This run uses the IHP SG13G2 PDK with a modified .lib file. The gates' delay, capacitance and power values were changed, so the results differ from those of the original IHP SG13G2. The other PDK files (.lef, .gds, wire RC) are unchanged.

<file path="src/rtl/vram_writer.sv">
// vram_writer: CPU register port into the 8 KB text VRAM.
// The CPU sees four registers: ADDR_LO, ADDR_HI, DATA (auto-increment) and STATUS/CTRL.
// CPU writes go into a small FIFO and drain to the VRAM port through a request/grant
// handshake with the arbiter. Writes always drain before any read prefetch.
// Optional feature: define VRAM_WRITER_READBACK_EN to add the DATA read path
// (prefetch, CAPTURE state, RDVALID). Without it DATA reads return 8'hFF.
module vram_writer #(
  parameter int FIFO_DEPTH = 4,
  parameter int COLS       = 80
) (
  input  logic        CLK,
  input  logic        RESET_n,
  input  logic        SEL,
  input  logic [1:0]  A,
  input  logic        R_W_n,
  input  logic [7:0]  DI,
  output logic [7:0]  DO,
  output logic        VRAM_REQ,
  input  logic        VRAM_GNT,
  output logic        VRAM_WE,
  output logic [12:0] VRAM_A,
  output logic [7:0]  VRAM_D,
  input  logic [7:0]  VRAM_Q,
  output logic        BUSY,
  output logic [1:0]  state_dbg
);

`ifdef VRAM_WRITER_READBACK_EN
  localparam bit RB_EN = 1'b1;
`else
  localparam bit RB_EN = 1'b0;
`endif

  localparam int AW = $clog2(FIFO_DEPTH);
  localparam int CW = AW + 1;

  typedef enum logic [1:0] {
    S_IDLE    = 2'd0,
    S_REQ     = 2'd1,
    S_ACCESS  = 2'd2,
    S_CAPTURE = 2'd3
  } state_t;

  state_t state, state_nxt;

  // Architectural registers
  logic [12:0] ptr;
  logic [1:0]  step;
  logic        ovf;
  logic        rdvalid;
  logic [7:0]  rd_buf;
  logic        pf_pending;
  logic        rd_stale;

  // FIFO storage: entry = {addr[12:0], data[7:0]}
  logic [20:0]   fifo_mem [FIFO_DEPTH];
  logic [AW-1:0] wr_ptr, rd_ptr, head_idx;
  logic [CW-1:0] count;

  // Operation currently presented to the VRAM port
  logic        op_rd;
  logic [12:0] op_addr;
  logic [7:0]  op_data;

  // Bus decode: exactly one register access per cycle while SEL is high
  logic wr_lo, wr_hi, wr_data, wr_ctrl, rd_data, rd_status;
  logic full, push, pop, data_rd_adv, pf_sched;
  logic launch_wr, launch_rd, rd_inflight, discard_now;
  logic [12:0] step_amt;
  logic [7:0]  status;

  assign wr_lo     = SEL && !R_W_n && (A == 2'd0);
  assign wr_hi     = SEL && !R_W_n && (A == 2'd1);
  assign wr_data   = SEL && !R_W_n && (A == 2'd2);
  assign wr_ctrl   = SEL && !R_W_n && (A == 2'd3);
  assign rd_data   = SEL &&  R_W_n && (A == 2'd2);
  assign rd_status = SEL &&  R_W_n && (A == 2'd3);

  // FULL is judged on the count before any same-cycle pop
  assign full        = (count == CW'(FIFO_DEPTH));
  assign push        = wr_data && !full;
  assign pop         = (state == S_ACCESS) && !op_rd;
  assign data_rd_adv = RB_EN && rd_data;
  // Events that invalidate the read buffer and ask for a fresh prefetch
  assign pf_sched    = RB_EN && (wr_hi || rd_data);

  // Next head entry: while popping, the entry behind the current head
  assign head_idx = (state == S_ACCESS) ? (rd_ptr + AW'(1)) : rd_ptr;

  // Writes only launch from entries already stored, so a same-cycle push is never
  // needed on the port; a prefetch waits until the FIFO is empty and nothing is arriving.
  assign launch_wr = ((state == S_IDLE) && (count != '0)) ||
                     ((state == S_ACCESS) && !op_rd && (count > CW'(1)));
  assign launch_rd = RB_EN && pf_pending && !push &&
                     (((state == S_IDLE) && (count == '0)) ||
                      ((state == S_ACCESS) && !op_rd && (count == CW'(1))));

  assign rd_inflight = op_rd && (state != S_IDLE);
  assign discard_now = rd_stale || pf_sched;

  // Pointer increment selected by CTRL.STEP
  always_comb begin
    case (step)
      2'b00:   step_amt = 13'd0;
      2'b10:   step_amt = 13'(COLS);
      default: step_amt = 13'd1;
    endcase
  end

  assign BUSY   = (count != '0) || pf_pending || (state != S_IDLE);
  assign status = {4'b0000, rdvalid, ovf, full, BUSY};

  // CPU read data, combinational from the addressed register
  always_comb begin
    case (A)
      2'd0:    DO = ptr[7:0];
      2'd1:    DO = {3'b000, ptr[12:8]};
      2'd2:    DO = RB_EN ? rd_buf : 8'hFF;
      default: DO = status;
    endcase
  end

  // Address pointer, step and sticky overflow flag
  always_ff @(posedge CLK or negedge RESET_n) begin
    if (!RESET_n) begin
      ptr  <= '0;
      step <= 2'b01;
      ovf  <= 1'b0;
    end else begin
      if (wr_lo)                          ptr[7:0]  <= DI;
      else if (wr_hi)                     ptr[12:8] <= DI[4:0];
      else if (push || data_rd_adv)       ptr       <= ptr + step_amt;
      if (wr_ctrl)                        step      <= DI[1:0];
      if (wr_data && full)                ovf       <= 1'b1;
      else if (rd_status)                 ovf       <= 1'b0;
    end
  end

  // FIFO storage array (no reset needed: count guards validity)
  always_ff @(posedge CLK) begin
    if (push) fifo_mem[wr_ptr] <= {ptr, DI};
  end

  // FIFO pointers and occupancy
  always_ff @(posedge CLK or negedge RESET_n) begin
    if (!RESET_n) begin
      wr_ptr <= '0;
      rd_ptr <= '0;
      count  <= '0;
    end else begin
      if (push) wr_ptr <= wr_ptr + AW'(1);
      if (pop)  rd_ptr <= rd_ptr + AW'(1);
      count <= count + CW'(push) - CW'(pop);
    end
  end

  // VRAM port payload, latched when entering REQ and held until the next launch.
  // Handshake: VRAM_REQ is valid and VRAM_GNT is ready; a transfer happens at the
  // rising edge where both are high, and VRAM_A/VRAM_D stay stable while REQ is high.
  always_ff @(posedge CLK or negedge RESET_n) begin
    if (!RESET_n) begin
      op_rd   <= 1'b0;
      op_addr <= '0;
      op_data <= '0;
    end else if (launch_wr) begin
      op_rd   <= 1'b0;
      op_addr <= fifo_mem[head_idx][20:8];
      op_data <= fifo_mem[head_idx][7:0];
    end else if (launch_rd) begin
      op_rd   <= 1'b1;
      op_addr <= ptr;
    end
  end

  assign VRAM_A = op_addr;
  assign VRAM_D = op_data;

  // Read path: prefetch request, stale tracking, read buffer and RDVALID
  always_ff @(posedge CLK or negedge RESET_n) begin
    if (!RESET_n) begin
      pf_pending <= 1'b0;
      rd_stale   <= 1'b0;
      rdvalid    <= 1'b0;
      rd_buf     <= '0;
    end else begin
      if (pf_sched)       pf_pending <= 1'b1;
      else if (launch_rd) pf_pending <= 1'b0;
      if (launch_rd)                      rd_stale <= pf_sched;
      else if (pf_sched && rd_inflight)   rd_stale <= 1'b1;
      if (pf_sched) begin
        rdvalid <= 1'b0;
      end else if ((state == S_CAPTURE) && !discard_now) begin
        rdvalid <= 1'b1;
        rd_buf  <= VRAM_Q;
      end
    end
  end

  // FSM state register
  always_ff @(posedge CLK or negedge RESET_n) begin
    if (!RESET_n) state <= S_IDLE;
    else          state <= state_nxt;
  end

  // FSM next-state: writes drain back-to-back, a read adds the CAPTURE cycle
  always_comb begin
    state_nxt = state;
    case (state)
      S_IDLE:    if (launch_wr || launch_rd) state_nxt = S_REQ;
      S_REQ:     if (VRAM_GNT) state_nxt = S_ACCESS;
      S_ACCESS: begin
        if (op_rd)                        state_nxt = S_CAPTURE;
        else if (launch_wr || launch_rd)  state_nxt = S_REQ;
        else                              state_nxt = S_IDLE;
      end
      S_CAPTURE: state_nxt = S_IDLE;
      default:   state_nxt = S_IDLE;
    endcase
  end

  // FSM outputs
  always_comb begin
    VRAM_REQ  = (state == S_REQ);
    VRAM_WE   = (state == S_ACCESS) && !op_rd;
    state_dbg = state;
  end

endmodule

</file>
<file path="config.mk">
export PLATFORM = ihp-sg13g2
export DESIGN_NAME = vram_writer
export DESIGN_NICKNAME = d
export VERILOG_FILES = /design/src/rtl/vram_writer.sv
export SDC_FILE = /design/constraint.sdc
export NUM_CORES = 1
export LEC_CHECK = 0
export ABC_AREA = 0
export ABC_CLOCK_PERIOD_IN_PS = 1600
export CAP_MARGIN = 5
export CORE_ASPECT_RATIO = 0.6
export CORE_MARGIN = 20
export CORE_UTILIZATION = 55
export CTS_BUF_LIST = sg13g2_buf_4
export DETAILED_ROUTE_END_ITERATION = 10
export DONT_BUFFER_PORTS = 1
export LIB_FILES = /design/modified/sg13g2_stdcell_typ_1p20V_25C.lib
export PLACE_DENSITY = 0.75
export SETUP_SLACK_MARGIN = 0.05
export SYNTH_ARGS = -nofsm -noshare
export SYNTH_HDL_FRONTEND = slang
export SYNTH_SLANG_ARGS = --single-unit
export TNS_END_PERCENT = 100
</file>
<file path="constraint.sdc">
create_clock -name CLK -period 1.6 [get_ports CLK]
set_clock_uncertainty 0.2 [all_clocks]
set_input_delay 0 -clock CLK [delete_from_list [all_inputs] [get_ports CLK]]
set_output_delay 0 -clock CLK [all_outputs]
set_load 0.01 [all_outputs]
</file>
<file path="ihp-sg13g2_excerpts/config.mk">
# From ihp-sg13g2/config.mk (excerpt)
# A value set with ?= is a default, which the design's own settings replace.
export DONT_USE_CELLS += \
sg13g2_lgcp_1 \
sg13g2_sighold \
sg13g2_slgcp_1 \
sg13g2_dfrbp_2
export CORE_MARGIN ?= 17.5
export PLACE_DENSITY ?= 0.65
export MIN_ROUTING_LAYER    ?= Metal2
export MAX_ROUTING_LAYER    ?= Metal5
</file>
<file path="ihp-sg13g2_excerpts/tech.lef">
# From ihp-sg13g2/lef/sg13g2_tech.lef (excerpt)
LAYER Metal2
  TYPE ROUTING ;
  DIRECTION VERTICAL ;
  PITCH 0.48 ;
  WIDTH 0.20 ;
END Metal2
LAYER Metal3
  TYPE ROUTING ;
  DIRECTION HORIZONTAL ;
  PITCH 0.42 ;
  WIDTH 0.20 ;
END Metal3
LAYER Metal4
  TYPE ROUTING ;
  DIRECTION VERTICAL ;
  PITCH 0.48 ;
  WIDTH 0.20 ;
END Metal4
LAYER Metal5
  TYPE ROUTING ;
  DIRECTION HORIZONTAL ;
  PITCH 0.42 ;
  WIDTH 0.20 ;
END Metal5
# From ihp-sg13g2/lef/sg13g2_stdcell.lef (excerpt)
SITE CoreSite
  CLASS CORE ;
  SIZE 0.48 BY 3.78 ;
END CoreSite
</file>
<file path="ihp-sg13g2_excerpts/setRC.tcl">
# From ihp-sg13g2/setRC.tcl (excerpt)
# Resistance in kohm and capacitance in pF, per um of wire. Final timing uses extracted values instead.
set_layer_rc -layer Metal2 -resistance 2.53519E-03 -capacitance 1.69121E-04
set_layer_rc -layer Metal3 -resistance 1.54329E-03 -capacitance 1.82832E-04
set_layer_rc -layer Metal4 -resistance 6.31424E-04 -capacitance 1.66454E-04
set_layer_rc -layer Metal5 -resistance 6.84051E-04 -capacitance 8.57431E-05
set_wire_rc -signal -resistance 2.07259E-03 -capacitance 1.73072E-04
set_wire_rc -clock -resistance 2.48603E-03 -capacitance 1.44812E-04
</file>
<file path="ihp-sg13g2_excerpts/modified/cells.lib">
/* modified .lib (not the original values) */
/* An excerpt, not the whole library; the values are the modified ones that the flow read. It holds,
   for a selection of cell families, the type with the most instances after synthesis of the first
   run. Some cells of the worst setup path after synthesis of the first run are included. Delay
   tables are given for some arcs of that path, cut to the rows and columns near its slews and
   loads. Of an arc's conditions, only those that set its delay on the path are kept. Further tables
   are examples, with their first few index points only. Everything else is left out. */
/* /design/modified/sg13g2_stdcell_typ_1p20V_25C.lib (modified) */
library (sg13g2_stdcell_typ_1p20V_25C) {
  delay_model : table_lookup;
  capacitive_load_unit (1,pf);
  leakage_power_unit : "1pW";
  time_unit : "1ns";
  voltage_unit : "1V";
  nom_voltage : 1.2;
  power_lut_template (POWER_7x7ds1) {
    variable_1 : input_transition_time;
    variable_2 : total_output_net_capacitance;
  }
  lu_table_template (TIMING_DELAY_7x7ds1) {
    variable_1 : input_net_transition;
    variable_2 : total_output_net_capacitance;
  }
  power_lut_template (passive_POWER_7x1ds1) {
    variable_1 : input_transition_time;
  }
  cell (sg13g2_a21oi_1) {
    area : 9.072;
    cell_leakage_power : 124.78;
    pin (Y) {
      direction : "output";
      function : "!((A1*A2)+B1)";
      max_capacitance : 0.3;
      timing () {
        related_pin : "A1";
        timing_sense : negative_unate;
        timing_type : combinational;
        cell_rise (TIMING_DELAY_7x7ds1) {
          index_1 ("0.0186, 0.0966, 0.174");
          index_2 ("0.001, 0.0234, 0.039");
          values ( \
            "0.0431574, 0.164407, 0.247237", \
            "0.066836, 0.194269, 0.277489", \
            "0.0797977, 0.219376, 0.303655" \
          );
        }
      }
    }
    pin (A1) {
      direction : "input";
      capacitance : 0.00319476;
      rise_capacitance : 0.00316508;
      fall_capacitance : 0.00322444;
    }
    pin (A2) {
      direction : "input";
      capacitance : 0.00323246;
      rise_capacitance : 0.00328157;
      fall_capacitance : 0.00318335;
    }
    pin (B1) {
      direction : "input";
      capacitance : 0.00305099;
      rise_capacitance : 0.00312573;
      fall_capacitance : 0.00297626;
    }
  }
  cell (sg13g2_and2_1) {
    area : 9.072;
    cell_leakage_power : 173.389;
    pin (X) {
      direction : "output";
      function : "(A*B)";
      max_capacitance : 0.3;
      timing () {
        related_pin : "A";
        timing_sense : positive_unate;
        timing_type : combinational;
        cell_rise (TIMING_DELAY_7x7ds1) {
          index_1 ("0.0186, 0.0966");
          index_2 ("0.001, 0.0234");
          values ( \
            "0.0669605, 0.136433", \
            "0.0994721, 0.169927" \
          );
        }
      }
    }
    pin (A) {
      direction : "input";
      capacitance : 0.00231373;
      rise_capacitance : 0.00231538;
      fall_capacitance : 0.00231207;
    }
    pin (B) {
      direction : "input";
      capacitance : 0.00230787;
      rise_capacitance : 0.00235644;
      fall_capacitance : 0.00225929;
    }
  }
  cell (sg13g2_buf_1) {
    area : 7.2576;
    cell_leakage_power : 186.436;
    pin (X) {
      direction : "output";
      function : "A";
      max_capacitance : 0.3;
    }
    pin (A) {
      direction : "input";
      capacitance : 0.00217285;
      rise_capacitance : 0.00220102;
      fall_capacitance : 0.00214469;
    }
  }
  cell (sg13g2_buf_4) {
    area : 14.5152;
    pin (X) {
      direction : "output";
      function : "A";
      max_capacitance : 1.2;
      timing () {
        related_pin : "A";
        timing_sense : positive_unate;
        timing_type : combinational;
        cell_rise (TIMING_DELAY_7x7ds1) {
          index_1 ("0.0186, 0.0966");
          index_2 ("0.001, 0.0936");
          values ( \
            "0.0581074, 0.120107", \
            "0.0923008, 0.15527" \
          );
        }
      }
    }
    pin (A) {
      direction : "input";
      capacitance : 0.00355406;
      rise_capacitance : 0.00370483;
      fall_capacitance : 0.00340331;
    }
  }
  cell (sg13g2_dfrbpq_1) {
    area : 48.9888;
    cell_leakage_power : 837.246;
    pin (Q) {
      direction : "output";
      function : "IQ";
      max_capacitance : 0.3;
      timing () {
        related_pin : "CLK";
        timing_sense : non_unate;
        timing_type : rising_edge;
        cell_rise (TIMING_DELAY_7x7ds1) {
          index_1 ("0.0186, 0.0966");
          index_2 ("0.001, 0.0234");
          values ( \
            "0.139118, 0.197185", \
            "0.172556, 0.231135" \
          );
        }
      }
    }
    pin (CLK) {
      direction : "input";
      capacitance : 0.00293586;
      rise_capacitance : 0.00314751;
      fall_capacitance : 0.00268893;
      internal_power () {
        rise_power (passive_POWER_7x1ds1) {
          index_1 ("0.0186, 0.0966, 0.174");
          values ( \
            "0.00894791, 0.00863501, 0.00865639" \
          );
        }
      }
    }
    pin (D) {
      direction : "input";
      capacitance : 0.0015048;
      rise_capacitance : 0.0014941;
      fall_capacitance : 0.0015155;
    }
    pin (RESET_B) {
      direction : "input";
      capacitance : 0.00539186;
      rise_capacitance : 0.00540239;
      fall_capacitance : 0.00538308;
    }
    ff (IQ,IQN) {
      clear : "RESET_B'";
      clocked_on : "CLK";
      next_state : "D";
    }
  }
  cell (sg13g2_inv_1) {
    area : 5.4432;
    cell_leakage_power : 126.636;
    pin (Y) {
      direction : "output";
      function : "!(A)";
      max_capacitance : 0.3;
    }
    pin (A) {
      direction : "input";
      capacitance : 0.00266673;
      rise_capacitance : 0.00271486;
      fall_capacitance : 0.00261861;
    }
  }
  cell (sg13g2_inv_4) {
    area : 10.8864;
    pin (Y) {
      direction : "output";
      function : "!(A)";
      max_capacitance : 1.2;
      timing () {
        related_pin : "A";
        timing_sense : negative_unate;
        timing_type : combinational;
        cell_fall (TIMING_DELAY_7x7ds1) {
          index_1 ("0.0186, 0.0966");
          index_2 ("0.001, 0.0936");
          values ( \
            "0.013337, 0.0591337", \
            "0.0262238, 0.0964951" \
          );
        }
      }
    }
    pin (A) {
      direction : "input";
      capacitance : 0.0104356;
      rise_capacitance : 0.0106227;
      fall_capacitance : 0.0102484;
    }
  }
  cell (sg13g2_mux2_1) {
    area : 18.144;
    cell_leakage_power : 426.166;
    pin (X) {
      direction : "output";
      function : "(!S*A0)+(S*A1)";
      max_capacitance : 0.3;
      timing () {
        related_pin : "A0";
        timing_sense : positive_unate;
        timing_type : combinational;
        cell_rise (TIMING_DELAY_7x7ds1) {
          index_1 ("0.0186, 0.0966, 0.174");
          index_2 ("0.001, 0.0234");
          values ( \
            "0.0637652, 0.120764", \
            "0.0924288, 0.149696", \
            "0.111934, 0.169922" \
          );
        }
      }
      internal_power () {
        related_pin : "S";
        rise_power (POWER_7x7ds1) {
          index_1 ("0.0186, 0.0966, 0.174");
          index_2 ("0.001, 0.0234, 0.039");
          values ( \
            "0.00707988, 0.00737675, 0.0073982", \
            "0.00700864, 0.00729045, 0.007336", \
            "0.0069843, 0.00721089, 0.00725894" \
          );
        }
      }
    }
    pin (A0) {
      direction : "input";
      capacitance : 0.00311422;
      rise_capacitance : 0.00316177;
      fall_capacitance : 0.00306665;
    }
    pin (A1) {
      direction : "input";
      capacitance : 0.00323076;
      rise_capacitance : 0.00327813;
      fall_capacitance : 0.0031834;
    }
    pin (S) {
      direction : "input";
      capacitance : 0.00565635;
      rise_capacitance : 0.00570818;
      fall_capacitance : 0.00560451;
    }
  }
  cell (sg13g2_nand2_1) {
    area : 7.2576;
    cell_leakage_power : 129.181;
    pin (Y) {
      direction : "output";
      function : "!(A*B)";
      max_capacitance : 0.3;
    }
    pin (A) {
      direction : "input";
      capacitance : 0.00216445;
      rise_capacitance : 0.00219573;
      fall_capacitance : 0.00213317;
    }
    pin (B) {
      direction : "input";
      capacitance : 0.00223359;
      rise_capacitance : 0.00232202;
      fall_capacitance : 0.00214515;
    }
  }
  cell (sg13g2_nand2b_1) {
    area : 9.072;
    pin (Y) {
      direction : "output";
      function : "!(!A_N*B)";
      max_capacitance : 0.3;
      timing () {
        related_pin : "A_N";
        timing_sense : positive_unate;
        timing_type : combinational;
        cell_rise (TIMING_DELAY_7x7ds1) {
          index_1 ("0.0186, 0.0966");
          index_2 ("0.001, 0.0234");
          values ( \
            "0.0494854, 0.111685", \
            "0.081169, 0.143911" \
          );
        }
      }
    }
    pin (A_N) {
      direction : "input";
      capacitance : 0.00168163;
      rise_capacitance : 0.00170407;
      fall_capacitance : 0.0016592;
    }
    pin (B) {
      direction : "input";
      capacitance : 0.00226903;
      rise_capacitance : 0.00235778;
      fall_capacitance : 0.00218028;
    }
  }
  cell (sg13g2_nor2_1) {
    area : 7.2576;
    cell_leakage_power : 145.116;
    pin (Y) {
      direction : "output";
      function : "!(A+B)";
      max_capacitance : 0.3;
      internal_power () {
        related_pin : "B";
        rise_power (POWER_7x7ds1) {
          index_1 ("0.0186, 0.0966");
          index_2 ("0.001, 0.0234, 0.039");
          values ( \
            "0.00133116, 0.00158014, 0.00158163", \
            "0.00128145, 0.00142919, 0.00145036" \
          );
        }
      }
    }
    pin (A) {
      direction : "input";
      capacitance : 0.00276702;
      rise_capacitance : 0.00274108;
      fall_capacitance : 0.00279295;
    }
    pin (B) {
      direction : "input";
      capacitance : 0.00265634;
      rise_capacitance : 0.00272342;
      fall_capacitance : 0.00258926;
    }
  }
  cell (sg13g2_nor3_2) {
    area : 16.3296;
    pin (Y) {
      direction : "output";
      function : "!(A+B+C)";
      max_capacitance : 0.6;
      timing () {
        related_pin : "B";
        timing_sense : negative_unate;
        timing_type : combinational;
        cell_fall (TIMING_DELAY_7x7ds1) {
          index_1 ("0.0186, 0.0966, 0.174");
          index_2 ("0.001, 0.0468");
          values ( \
            "0.0197571, 0.0600687", \
            "0.0402895, 0.0956908", \
            "0.0517534, 0.122889" \
          );
        }
      }
    }
    pin (A) {
      direction : "input";
      capacitance : 0.00524132;
      rise_capacitance : 0.00518146;
      fall_capacitance : 0.00530118;
    }
    pin (B) {
      direction : "input";
      capacitance : 0.00523414;
      rise_capacitance : 0.00523264;
      fall_capacitance : 0.00523563;
    }
    pin (C) {
      direction : "input";
      capacitance : 0.00507038;
      rise_capacitance : 0.00522627;
      fall_capacitance : 0.00491449;
    }
  }
  cell (sg13g2_o21ai_1) {
    area : 9.072;
    cell_leakage_power : 264.678;
    pin (Y) {
      direction : "output";
      function : "!((A1+A2)*B1)";
      max_capacitance : 0.3;
      timing () {
        related_pin : "A1";
        timing_sense : negative_unate;
        timing_type : combinational;
        cell_rise (TIMING_DELAY_7x7ds1) {
          index_1 ("0.0186, 0.0966");
          index_2 ("0.001, 0.0234, 0.039");
          values ( \
            "0.046789, 0.156539, 0.231689", \
            "0.0667438, 0.179222, 0.25457" \
          );
        }
      }
    }
    pin (A1) {
      direction : "input";
      capacitance : 0.00256238;
      rise_capacitance : 0.00263278;
      fall_capacitance : 0.00249198;
    }
    pin (A2) {
      direction : "input";
      capacitance : 0.00253886;
      rise_capacitance : 0.00268093;
      fall_capacitance : 0.00239678;
    }
    pin (B1) {
      direction : "input";
      capacitance : 0.00243932;
      rise_capacitance : 0.00250771;
      fall_capacitance : 0.00237093;
    }
  }
  cell (sg13g2_or3_1) {
    area : 12.7008;
    cell_leakage_power : 202.392;
    pin (X) {
      direction : "output";
      function : "(A+B+C)";
      max_capacitance : 0.3;
      timing () {
        related_pin : "C";
        timing_sense : positive_unate;
        timing_type : combinational;
        cell_fall (TIMING_DELAY_7x7ds1) {
          index_1 ("0.0186, 0.0966");
          index_2 ("0.001, 0.0234");
          values ( \
            "0.108134, 0.179866", \
            "0.135653, 0.208009" \
          );
        }
      }
    }
    pin (A) {
      direction : "input";
      capacitance : 0.00254235;
      rise_capacitance : 0.00255271;
      fall_capacitance : 0.00253199;
    }
    pin (B) {
      direction : "input";
      capacitance : 0.00247708;
      rise_capacitance : 0.00251309;
      fall_capacitance : 0.00244106;
    }
    pin (C) {
      direction : "input";
      capacitance : 0.00235502;
      rise_capacitance : 0.0024494;
      fall_capacitance : 0.00226064;
    }
  }
  cell (sg13g2_tiehi) {
    area : 7.2576;
    cell_leakage_power : 119.036;
    pin (L_HI) {
      direction : "output";
      function : "1";
    }
  }
  cell (sg13g2_xnor2_1) {
    area : 14.5152;
    cell_leakage_power : 251.249;
    pin (Y) {
      direction : "output";
      function : "!(A^B)";
      max_capacitance : 0.3;
      timing () {
        related_pin : "B";
        timing_sense : positive_unate;
        timing_type : combinational;
        when : "A";
        cell_fall (TIMING_DELAY_7x7ds1) {
          index_1 ("0.0186, 0.0966");
          index_2 ("0.001, 0.0234");
          values ( \
            "0.0906443, 0.205619", \
            "0.130987, 0.249002" \
          );
        }
      }
    }
    pin (A) {
      direction : "input";
      capacitance : 0.00483474;
      rise_capacitance : 0.00486328;
      fall_capacitance : 0.0048062;
    }
    pin (B) {
      direction : "input";
      capacitance : 0.00437595;
      rise_capacitance : 0.00439426;
      fall_capacitance : 0.00435763;
    }
  }
}
</file>
The following results are with the modified .lib, not the original.
== Yosys cells after proc, flatten, opt, wreduce, memory -nomap -nowiden ==
Memory sizes are Yosys's and may differ from the RTL's. A register that Yosys moved wholly into a read port is not among the register bits.
Cells that the tools add are included.

* Flip-flop bits (word level): 27
* Latch bits: 0
* Memories kept: 1
* Output and inout port bits: 34
* Word-level logic and storage cells: 75
* Memory bits (writable): 84
* Memory bits (read-only): 0
* Input bits: 23

* Shift operators: 0
* Bitwise operators: 1
* Multipliers: 0
* $add $sub $neg: 5
* Div/mod/pow operators: 0
* Eq/ne operators: 11
* Reductions and logical operators: 29
* Order comparisons: 1
* Multiplexer cells: 17

{| class="wikitable"
|+ Memories
! name !! depth !! bits a word !! read ports !! clocked after Yosys merged registers in !! write ports !! RTL line !! RTL
|-
| fifo_mem || 4 || 21 || 1 || 1 || 1 || 56 || <nowiki>logic [20:0] fifo_mem [FIFO_DEPTH];</nowiki>
|}

{| class="wikitable"
|+ Operators by type and width
! operator !! number
|-
| 8-bit one-hot mux with 3 select lines || 1
|-
| 8-bit two-way mux || 2
|-
| 7-bit one-hot mux with 2 select lines || 1
|-
| 13-bit adder || 1
|-
| 13-bit two-way mux || 1
|-
| 1-bit logical AND || 12
|-
| 2-bit equality test (second input constant) || 5
|-
| 2-bit two-way mux || 4
|-
| 2-bit one-hot mux with 4 select lines || 1
|-
| 2-bit nonzero test || 4
|-
| 2-bit logical NOT || 3
|-
| 1-bit two-way mux || 6
|-
| 2-bit AND reduction || 3
|-
| 5-bit two-way mux || 1
|-
| 2-bit by 1-bit adder with 2-bit output (second input constant) || 2
|-
| 2-bit by 1-bit equality test with 1-bit output (second input constant) || 2
|-
| 1-bit logical NOT || 4
|-
| 2-bit != test (second input constant) || 2
|-
| 3-bit by 1-bit adder with 3-bit output || 1
|-
| 3-bit equality test (second input constant) || 1
|-
| 3-bit by 1-bit greater-than comparator with 1-bit output (second input constant) || 1
|-
| 3-bit nonzero test || 1
|-
| 3-bit by 1-bit subtractor with 3-bit output || 1
|-
| 1-bit logical OR || 2
|-
| other kinds (2) || 2
|}

== Depth between registers and ports, before layout ==
Gate-level depths: netlist of the first run.

* Depth after elaboration: 7
* Depth in mapped cells: 10
* Mapped depth without buffers: 6

== Worst setup path before layout of the first run ==
Ideal clock, no wire load.

* Path kind: flip-flop to flip-flop
* Start: register state[0] (netlist: state_dbg[0])
* End: register op_addr[0] (netlist: VRAM_A[0]) (read register of fifo_mem)
* Setup slack: 0.431 ns
* Period minus slack after synthesis: 1.169 ns
* Arrival: 0.865 ns
* Stages on the path, launching flop included: 11
* Setup time: 0.104 ns
* Cells stage by stage: dfrbpq_1 -> buf_8 -> nand2b_1 -> buf_4 -> inv_4 -> xnor2_1 -> or3_1 -> buf_2 -> buf_8 -> nor2_1 -> nor3_2

* Word-level cells in the longest chain between the ends: 4
* Elaborated cells between the ends (all ways): 7
* Classes of those cells: eq/ne: 1; mux: 1; reduce/logical: 5

{| class="wikitable"
|+ Ends and longest elaborated chain
! element !! RTL line !! RTL
|-
| from (decl) || 44 || <nowiki>state_t state, state_nxt;</nowiki>
|-
| from (signal assigned) || 202 || <nowiki>else state <= state_nxt;</nowiki>
|-
| 2-bit equality test || -- ||
|-
| 1-bit logical AND || -- ||
|-
| net VRAM_WE || 20 || <nowiki>output logic VRAM_WE,</nowiki>
|-
| 1-bit logical AND || 93 || <nowiki>((state == S_ACCESS) && !op_rd && (count > CW'(1)));</nowiki>
|-
| 1-bit logical OR || 92 || <nowiki>assign launch_wr = ((state == S_IDLE) && (count != '0)) ||</nowiki>
|-
| to (decl) || 62 || <nowiki>logic [12:0] op_addr;</nowiki>
|}

The timed path passes the listed nets, and every way through them passes these cells.
A chain may end at the register's enable or synchronous reset.

== Worst setup path after layout of the first run ==
* Start: input port A[0]
* End: memory fifo_mem[1][6]

* Word-level cells in the longest chain between the ends: 5

{| class="wikitable"
|+ Ends and longest elaborated chain
! element !! RTL line !! RTL
|-
| from (decl) || 14 || <nowiki>input logic [1:0] A,</nowiki>
|-
| 2-bit equality test || 74 || <nowiki>assign wr_data = SEL && !R_W_n && (A == 2'd2);</nowiki>
|-
| 1-bit logical AND || 74 ||
|-
| 1-bit logical AND || 81 || <nowiki>assign push = wr_data && !full;</nowiki>
|-
| 1-bit two-way mux || 141 || <nowiki>if (push) fifo_mem[wr_ptr] <= {ptr, DI};</nowiki>
|-
| 1-bit two-way mux (not written as such) || 141 ||
|-
| to (decl) || 56 ||
|}

Every way passes these cells.

== Cells and area after synthesis of the first run, for the excerpt's cell types ==
{| class="wikitable"
|+ Cells by type
! library cell !! number !! area of all instances (um2)
|-
| dfrbpq_1 || 131 || 6,417.5
|-
| mux2_1 || 127 || 2,304.3
|-
| nor2_1 || 77 || 558.8
|-
| buf_1 || 27 || 196.0
|-
| nor3_2 || 23 || 375.6
|-
| o21ai_1 || 21 || 190.5
|-
| a21oi_1 || 19 || 172.4
|-
| nand2_1 || 15 || 108.9
|-
| inv_1 || 15 || 81.6
|-
| nand2b_1 || 13 || 117.9
|-
| buf_4 || 8 || 116.1
|-
| xnor2_1 || 6 || 87.1
|-
| and2_1 || 5 || 45.4
|-
| or3_1 || 3 || 38.1
|-
| inv_4 || 1 || 10.9
|-
| tiehi || 1 || 7.3
|-
| other types (19) || 87 || 1,173.5
|-
| total || 579 || 12,001.8
|}

== Slew, load and delay along the worst setup path after synthesis of the first run ==
Ideal clock, no wire load.

* Path kind: flip-flop to flip-flop
* Launch clock arrival: 0.0000 ns

{| class="wikitable"
|+ Arcs
! library cell !! pins !! edge in and out !! input transition (ns) !! fanout !! load (pF) !! arc delay (ns) !! arrival at the output (ns)
|-
| dfrbpq_1 || CLK -> Q || rise -> rise || 0.0000 || 2 || 0.0184 || 0.1760 || 0.1760
|-
| buf_8 || A -> X || rise -> rise || 0.0746 || 8 || 0.0190 || 0.0739 || 0.2500
|-
| nand2b_1 || A_N -> Y || rise -> rise || 0.0210 || 1 || 0.0037 || 0.0580 || 0.3079
|-
| buf_4 || A -> X || rise -> rise || 0.0289 || 5 || 0.0217 || 0.0765 || 0.3844
|-
| inv_4 || A -> Y || rise -> fall || 0.0321 || 5 || 0.0236 || 0.0278 || 0.4122
|-
| xnor2_1 || B -> Y || fall -> fall || 0.0215 || 2 || 0.0038 || 0.1064 || 0.5186
|-
| or3_1 || C -> X || fall -> fall || 0.0558 || 1 || 0.0025 || 0.1260 || 0.6446
|-
| buf_2 || A -> X || fall -> fall || 0.0316 || 3 || 0.0190 || 0.0749 || 0.7195
|-
| buf_8 || A -> X || fall -> fall || 0.0345 || 10 || 0.0279 || 0.0657 || 0.7852
|-
| nor2_1 || A -> Y || fall -> rise || 0.0217 || 1 || 0.0052 || 0.0515 || 0.8366
|-
| nor3_2 || B -> Y || rise -> fall || 0.0479 || 1 || 0.0015 || 0.0280 || 0.8646
|}

* Arrival: 0.8646 ns
* Data required time: 1.2956 ns
* Setup slack: 0.4310 ns

The following results are with the modified .lib, not the original.
==> results of run 1 <==
==> layout by cell type (no fill, tap or decap) <==
cell and n:
buf_8 1, o21ai_1 21, nand2_2 2, nand3b_1 3, nor4_1 5, nor2_2 1
nor2_1 77, and2_1 5, nor3_1 9, or3_1 3, and4_1 3, dfrbpq_1 131
nor2b_2 3, a21oi_2 1, inv_4 1, a22oi_1 12, nand2b_2 1, buf_1 50
nor2b_1 3, tiehi 84, nand3_1 10, a221oi_1 1, nand2b_1 12, dlygate4sd3_1 24
a21oi_1 19, and3_1 3, mux2_1 127, nand2_1 15, a21o_1 2, buf_2 9
or4_1 1, or2_1 3, xnor2_1 6, inv_1 18, nor3_2 23, buf_4 50
==> area by class of cell <==
class                      instances  area share [%]
clock buffer                      49            5.31
inverter                          16           0.691
clock inverter                     3           0.122
timing repair buffer              85            6.53
sequential                       131            47.9
multi-input combinational        371            34.9
tie                               84            4.55
==> layer usage <==
layer	wire length (um)	part of all wire [%]
Metal2	11200	49
Metal3	11100	49
Metal4	398	1.8
Metal5	0	0
==> through the flow <==
step | power [mW] | hold slack, ps | setup WS (ps) | instances | util (%)
final | 10.3 | 28.1 | 94.4 | 739 | 64.3
after global routing | 10.9 | 0.615 | 78.0 | 739 | 64.3
after CTS | 10.3 | 6.08 | 127 | 724 | 63.6
after detailed placement | 8.24 | -127 | 135 | 649 | 58.3
after global placement | 8.09 | -130 | 203 | 649 | 58.3
after floorplan | 7.63 | -137 | 431 | 662 | -
==> what timing repair did <==
item                                    4_1_cts  5_1_grt
setup buffers                                 0        3
gates resized for setup                       0        1
hold buffers                                 23        1
endpoints found under the setup margin        0       10
hold endpoints to repair                    108        1
==> registers in the layout (all words and copies together), names as in the netlist <==
register   count
VRAM_A        13
VRAM_D         8
count          3
fifo_mem      84
ovf            1
ptr           13
rd_ptr         2
rdvalid        1
state_dbg      2
step           2
wr_ptr         2
==> final timing paths <==
kind,endpoint,cells after the start,startpoint,slack (ps)
min reg2reg,step[1],2,step[1],40
min in group asynchronous,VRAM_D[7],3,RESET_n,180
max,fifo_mem[1][6],9,A[0],90
max in group asynchronous,VRAM_A[6],5,RESET_n,560
min,fifo_mem[1][5],2,DI[5],30
max reg2reg,ovf,7,count[2],160
==> power by group through the flow <==
stage | clock network [mW] | logic, mW | registers, mW
floorplan | 0 | 2.13 | 5.49
global placement | 0 | 2.33 | 5.76
detailed placement | 0 | 2.42 | 5.82
CTS | 1.96 | 2.54 | 5.80
global route | 2.14 | 2.82 | 5.90
finish | 1.96 | 2.56 | 5.78
==> cell usage after synthesis (5+ instances only) <==
library cell,instances
a21oi_1,19
and2_1,5
nor4_1,5
nand2b_1,13
nor2_1,77
nand2_1,15
buf_4,8
nand3_1,10
nor3_2,23
nor3_1,9
xnor2_1,6
o21ai_1,21
mux2_1,127
a22oi_1,12
buf_2,9
dfrbpq_1,131
buf_8,14
buf_1,27
inv_1,15
==> kinds of logic (layout without fill, tap and decap cells) <==
logic type	count (synthesis)	in the layout	share of synthesized area [%]
flops	131	131	53.5
other cells	1	84	0.0605
compound gates	56	56	4.56
xor+xnor	6	6	0.726
simple gates	182	182	14.4
buf+inv	76	153	7.56
mux	127	127	19.2
==> critical path, stage by stage <==
cell	delay (ps)
dlygate4sd3_1	340
buf_1	130
nor2b_2	70
and2_1	200
nand2_2	150
nor3_2	110
buf_8	80
mux2_1	120
dlygate4sd3_1	310
==> impl_metrics.toml, run 1 <==
[status]
status = "finished with violations"
violations = "fanout limit"

[power_and_ir_drop]
p_int_mw = 7.35
power.share.combinational_pct = 24.8
power_density_nw_per_um2 = 768
clock_power_share_pct = 19.0
sw_frac_of_total_pct = 28.6
power_leakage_nw = 1060
p_sw_mw = 2.95
vdd_drop_max_v = 0.0110
pwr-share-seq_pct = 56.1

[synthesis]
synth.distinct_cells = 35
synth_cells = 579
yosysSeqAreaShare_pct = 53.5
syn_area_per_cell_sq_um = 20.7
ys.flop_type = "dfrbpq_1"
ys_ff_latch = 131
synth_area_sq_um = 12000
synth.largest_area_cell = "dfrbpq_1"
synth.yosys.warnings = 1
synth_top_area_share_pct = 53.5
synthTopCellsByArea = "dfrbpq_1, mux2_1, nor2_1"

[placed_design]
io_buffer_count = 0
place_congestion = 0.502
placed_cell_area_sq_um = 12200
dp_hpwl_um = 16100

[floorplanning]
start_util_pct = 57.6
die_w_um = 231
tap_cells = 0
die-height_um = 154
rows = 29
pin_count = 57
die-area_sq_um = 35600
core_sq_um = 20800

[finish]
regArea_sq_um = 6420
final_area_sq_um = 13400
multi_input_area_sq_um = 4680
drive_gt1_share_pct = 12.4
syn2layout_area_growth_pct = 11.6
num_antenna_cells = 0
fillerInstances = 990
nNetsFinal = 761

[sta]
setup_tns_ps = 0
fin_crit_ps = 1510
drv_slew = 0
timing.fmax_ghz = 0.664
final_hold_viol_count = 0
relSlewSlack_pct = 87.2
setup_violations = 0
drv_fanout = 1
period_share_pct = 94.1
tightest_slew_ps = 320
rsz0062_at_grt = "no"

[clocking]
clkTransAtPathRegs_ps = 40
cts_buffers = 49
tritoncts_num_sinks = 131
clock-root-buffer = "buf_4"
clkLatencyLatePin_ps = 300
cts_buffer_depth = 3
cts_tree = "built"
cts.htree.levels = 5

[worst_setup_path]
path_class = "input port to flip-flop"
crit_path_end_kind = "flip-flop"
worstPathMaxFanout = 8
critPathArrivalTime_ps = 1510
start_kind = "input port"
crit_required_ps = 1610

[global_routing]
grt_max_degree = 48
grt-ovfl-total = 0
grt_util_metal3_pct = 14.7
grt_use_metal2_pct = 19.7
busiest_layer = "Metal2"
grt_util_metal4_pct = 0
first_global_vias = 4747
antenna_found_initial = 0
grt_usage_pct = 8.47
grt_pass1_wl_um = 34400

[detailed_routing]
antenna_left = 0
vias = 4514
wirelength_um = 22700
vias_per_cell = 6.11
drt_iter0_markers = 251
drc = 0
drt-pass1-iter-count = 4
post_drt_wl_per_cell_um = 30.7

[flow_run]
cap_violations = 0

[hold_path]
hold_path_class = "input port to flip-flop"
(Power assumes the default switching activity.)
==> inputs of run 2 (changes only) <==
- CORE_UTILIZATION: 55 -> 60
- PLACE_DENSITY: 0.75 -> 0.8
The following results are with the modified .lib, not the original.
==> run 2 against run 1 <==
The run still ends with fanout limit unresolved. Flip-flop and latch count is the same. Global-route usage rose by 0.26 points. Largest cell class unchanged. Fmax is 2.6% lower. Core utilization up 5.0 points. Sequential share of layout area rose by 0.065 points. Total power is 0.71% lower. Highest routed layer is now Metal5.
==> impl_metrics.toml, run 2 (synthesis gave the netlist of run 1 again) <==
[global_routing]
grt_pass1_wl_um = 33000
grt_usage_pct = 8.74
busiest_layer = "Metal2"
grt_util_metal3_pct = 15.1
grt_use_metal2_pct = 20.2
grt_max_degree = 48
grt-ovfl-total = 0
first_global_vias = 4696
grt_util_metal4_pct = 0.0812
antenna_found_initial = 0

[worst_setup_path]
start_kind = "input port"
r2r_cells = 7
r2r_slack_ps = 80
r2r_start = "ptr[1]"
crit_path_end_kind = "flip-flop"
critPathArrivalTime_ps = 1530
path_class = "input port to flip-flop"
crit_required_ps = 1590
worstPathMaxFanout = 8
r2r-end = "ptr[5]"

[clocking]
clkLatencyLatePin_ps = 300
cts.htree.levels = 5
cts_tree = "built"
tritoncts_num_sinks = 131
cts_buffer_depth = 3
clkTransAtPathRegs_ps = 30
clock-root-buffer = "buf_4"
cts_buffers = 49

[finish]
fillerInstances = 841
final_core_util_pct = 69.3
syn2layout_area_growth_pct = 11.5
largest_register_ffs = 84
nNetsFinal = 760
final_common_cell = "dfrbpq_1"
drive_gt1_share_pct = 12.1
largest_register = "fifo_mem"
final_area_sq_um = 13400
instances_no_fill = 738
final_cell_mix = "dfrbpq_1, mux2_1, tiehi"
num_antenna_cells = 0

[placed_design]
placed_cell_area_sq_um = 12100
io_buffer_count = 0
dp.cells = 645
place_congestion = 0.483
dp_hpwl_um = 15500

[floorplanning]
die-height_um = 150
rows = 28
start_util_pct = 62.2
die-area_sq_um = 33300
tap_cells = 0
die_w_um = 223
pin_count = 57
core_sq_um = 19300

[detailed_routing]
antenna_left = 0
vias_per_cell = 6.22
drc = 0
vias = 4590
drt-pass1-iter-count = 4
wirelength_um = 22100
drt_iter0_markers = 186
post_drt_wl_per_cell_um = 29.9

[sta]
final_hold_viol_count = 0
relSlewSlack_pct = 88.6
holdWs_ps = 11.9
period_share_pct = 96.6
drv_slew = 0
setup_tns_ps = 0
fin_crit_ps = 1550
tightest_slew_ps = 287
setup_violations = 0
rsz0062_at_grt = "no"
timing.fmax_ghz = 0.647
drv_fanout = 1

[flow_run]
cap_violations = 0

[status]
status = "finished with violations"
violations = "fanout limit"

[hold_path]
min_from = "A[0]"
min_to = "DO[0]"
hold_path_class = "input port to primary output"
holdPathStages = 4

[power_and_ir_drop]
power_density_nw_per_um2 = 764
power_leakage_nw = 880
vdd_drop_max_v = 0.00640
[run 2: report_power, final]
part / switching [mW] / internal, mW / total (mW)
logic: 1.37 / 1.17 / 2.54
registers: 0.654 / 5.10 / 5.75
clock network: 0.867 / 1.06 / 1.93
[run 2: through the flow]
step                      worst slack [ps]  total power, mW
after CTS                             81.8             10.2
after global routing                  40.5             10.8
final                                 54.7             10.2
after floorplan                        431             7.63
after global placement                 178             8.02
after detailed placement               109             8.19
[run 2: worst max-delay path: stages]
cell,delay [ps]
dlygate4sd3_1,290
buf_1,150
buf_2,140
nor3_1,40
dlygate4sd3_1,330
a21oi_2,140
a21oi_1,50
dlygate4sd3_1,320
o21ai_1,60
[run 2: how the worst max path moves through the flow]
stage	cells after the start	from	end	slack, ps
floorplan	10	state_dbg[0]	VRAM_A[0]	430
global placement	7	state_dbg[1]	VRAM_A[11]	180
finish	9	A[0]	ptr[5]	50
CTS	7	count[2]	fifo_mem[3][7]	80
global route	9	A[0]	ptr[5]	40
detailed placement	7	state_dbg[1]	VRAM_A[10]	110
[run 2: timing repair]
action                                  in CTS  in global routing
gates resized for setup                      0                  4
setup buffers                                0                  6
hold endpoints to repair                   110                  2
endpoints found under the setup margin       0                 21
hold buffers                                24                  1
[run 2: metal layers]
layer | up-vias | wire (um)
Metal5 | - | 142
Metal3 | 135 | 10500
Metal4 | 11 | 655
Metal2 | 2131 | 10800
Metal1 | 2313 | -
[run 2: cell type report]
type / count / area (sq um) / share of cell area, %
Clock inverter: 3 / 16.3 / 0.122
Tie cell: 84 / 610 / 4.56
Multi-Input combinational cell: 371 / 4680 / 34.9
Sequential cell: 131 / 6420 / 48.0
Clock buffer: 49 / 711 / 5.32
Timing Repair Buffer: 84 / 856 / 6.40
Inverter: 16 / 92.5 / 0.692
==> inputs of run 3 (changes only) <==
--- a/config.mk
+++ b/config.mk
@@ -11,10 +11,10 @@
 export CORE_ASPECT_RATIO = 0.6
 export CORE_MARGIN = 20
-export CORE_UTILIZATION = 60
+export CORE_UTILIZATION = 50
 export CTS_BUF_LIST = sg13g2_buf_4
 export DETAILED_ROUTE_END_ITERATION = 10
 export DONT_BUFFER_PORTS = 1
 export LIB_FILES = /design/modified/sg13g2_stdcell_typ_1p20V_25C.lib
-export PLACE_DENSITY = 0.8
+export PLACE_DENSITY = 0.69
 export SETUP_SLACK_MARGIN = 0.05
 export SYNTH_ARGS = -nofsm -noshare
==> constraint.sdc (replaced) <==
create_clock -name CLK -period 1.6 [get_ports CLK]
set_clock_uncertainty 0.2 [all_clocks]
set_input_delay 0 -clock CLK [delete_from_list [all_inputs] [get_ports CLK]]
set_output_delay 0 -clock CLK [all_outputs]
set_load 0.05 [all_outputs]
The following results are with the modified .lib, not the original.
==> run 3 against run 2 <==
The flow still finishes with violations (fanout limit). Critical path depth is 2 lower. Clock power hardly changed. Register-to-register slack better by 90 ps. Final cell count is 0.14% higher. Non-clock buffer count is 1 higher. Die area is 15% higher.
==> impl_metrics.toml, run 3 (synthesis gave the netlist of run 1 again) <==
[status]
status = "finished with violations"
violations = "fanout limit"

[floorplanning]
core_sq_um = 23400
tap_cells = 0
pin_count = 57
die-area_sq_um = 38400
die-height_um = 160
start_util_pct = 51.3
die_w_um = 240
rows = 31

[clocking]
cts.htree.levels = 5
cts_buffers = 49
clkLatencyLatePin_ps = 310
tritoncts_num_sinks = 131
clkTransAtPathRegs_ps = 30
clock-root-buffer = "buf_4"
cts_buffer_depth = 3
cts_tree = "built"

[detailed_routing]
vias = 4392
wl_metal4_um = 330
post_drt_wl_per_cell_um = 30.3
antenna_left = 0
vias_per_cell = 5.94
drc = 0
wl_metal3_um = 11600
wl_metal2_um = 10400
drt-pass1-iter-count = 4
wirelength_um = 22400
drt_iter0_markers = 198

[worst_setup_path]
path_class = "input port to flip-flop"
path_common_cell = "dlygate4sd3_1"
critPathArrivalTime_ps = 1430
cp_cell_sequence = "dlygate4sd3_1, nor2b_2, and2_1, nand2_2, nor3_2, mux2_1, dlygate4sd3_1"
path_buf_inv = 2
worstPathMaxFanout = 11
crit_path_end_kind = "flip-flop"
start_kind = "input port"
cp_slowest_stage_delay_ps = 400
critPathSlowestCell = "dlygate4sd3_1"
crit_required_ps = 1600
cp_top_family = "buffers and inverters"

[finish]
num_antenna_cells = 0
final_common_cell = "dfrbpq_1"
largest_register_ffs = 84
final_area_sq_um = 13500
largest_register = "fifo_mem"
syn2layout_area_growth_pct = 12.1
nNetsFinal = 761
drive_gt1_share_pct = 13.1
regArea_sq_um = 6420
multi_input_area_sq_um = 4680
final_cell_mix = "dfrbpq_1, mux2_1, tiehi"
fillerInstances = 1206

[placed_design]
place_congestion = 0.502
placed_cell_area_sq_um = 12200
dp_hpwl_um = 15900
io_buffer_count = 0
post-place-ws_ps = 112

[global_routing]
grt_usage_pct = 7.74
grt-ovfl-total = 0
grt_max_degree = 48
grt_pass1_wl_um = 34000
antenna_found_initial = 0
first_global_vias = 4777

[sta]
setup_ws_ps = 167
timing.fmax_ghz = 0.698
drv_slew = 0
fin_crit_ps = 1430
rsz0062_at_grt = "no"
final_hold_viol_count = 0
drv_fanout = 1
period_share_pct = 89.6
setup_tns_ps = 0
setup_violations = 0
tightest_slew_ps = 510
relSlewSlack_pct = 79.7

[hold_path]
hold_path_class = "input port to flip-flop"

[flow_run]
cap_violations = 0

[power_and_ir_drop]
power_leakage_nw = 1380
pwr-share-seq_pct = 56.9
vdd_drop_max_v = 0.0179
p_sw_mw = 3.35
sw_frac_of_total_pct = 31.3
power_density_nw_per_um2 = 796
clock_power_share_pct = 18.3
power.share.combinational_pct = 24.9
p_int_mw = 7.36
run 3: cell types whose count changed in the layout (fill, tap and decap cells not counted), sizes merged:
cell / previous run / this run
dlygate4sd3: 25 / 26
run 3: worst reg2reg max path, delay by kind of cell (launching register included):
family	cells	stage delay, ps
simple gates	4	500
flops	1	210
xor+xnor	1	150
buf+inv	2	260
run 3: worst paths after layout:
path | startpoint | endpoint | slack (ps) | cells past startpoint
setup / recovery | A[0] | fifo_mem[0][5] | 170 | 7
setup reg to reg | state_dbg[1] | VRAM_A[11] | 170 | 7
max in group asynchronous | RESET_n | VRAM_A[4] | 640 | 4
hold reg to reg | step[1] | step[1] | 50 | 2
hold / removal | DI[3] | fifo_mem[3][3] | 20 | 2
min in group asynchronous | RESET_n | VRAM_D[7] | 60 | 2
run 3: repair_timing:
| action | 4_1_cts | 5_1_grt |
|---|---|---|
| hold buffers | 25 | 1 |
| setup buffers | 0 | 3 |
| resized for setup | 0 | 4 |
| endpoints found under the setup margin | 0 | 16 |
| hold endpoints to repair | 109 | 1 |
run 3: cell type report:
type                            instances  area share, %
Sequential cell                       131           47.7
Multi-Input combinational cell        371           34.8
Timing Repair Buffer                   85           6.91
Clock buffer                           49           5.29
Tie cell                               84           4.53
Inverter                               16          0.688
Clock inverter                          3          0.121
run 3: metrics by stage:
step | hold WS, ps | total power, mW | util [%] | std cells
after CTS | 9.99 | 10.8 | 57.0 | 727
after global placement | -131 | 8.60 | 52.2 | 650
final | 22.4 | 10.7 | 57.5 | 739
after detailed placement | -133 | 8.71 | 52.2 | 650
after floorplan | -137 | 8.11 | - | 662
after global routing | 7.07 | 11.3 | 57.5 | 739
run 3: power groups by stage:
stage               clock [mW]  sequential [mW]  combinational, mW
finish                    1.96             6.09               2.66
global route              2.14             6.23               2.95
CTS                       1.96             6.13               2.66
detailed placement           0             6.16               2.56
global placement             0             6.10               2.50
floorplan                    0             5.90               2.21
run 3: metal layers:
metal	global-route usage (%)	up-vias	share of wire, %
Metal4	0.0341	2	1.5
Metal2	16.7	1989	47
Metal5	0	-	0.018
Metal3	14.5	81	52
Metal1	-	2320	-
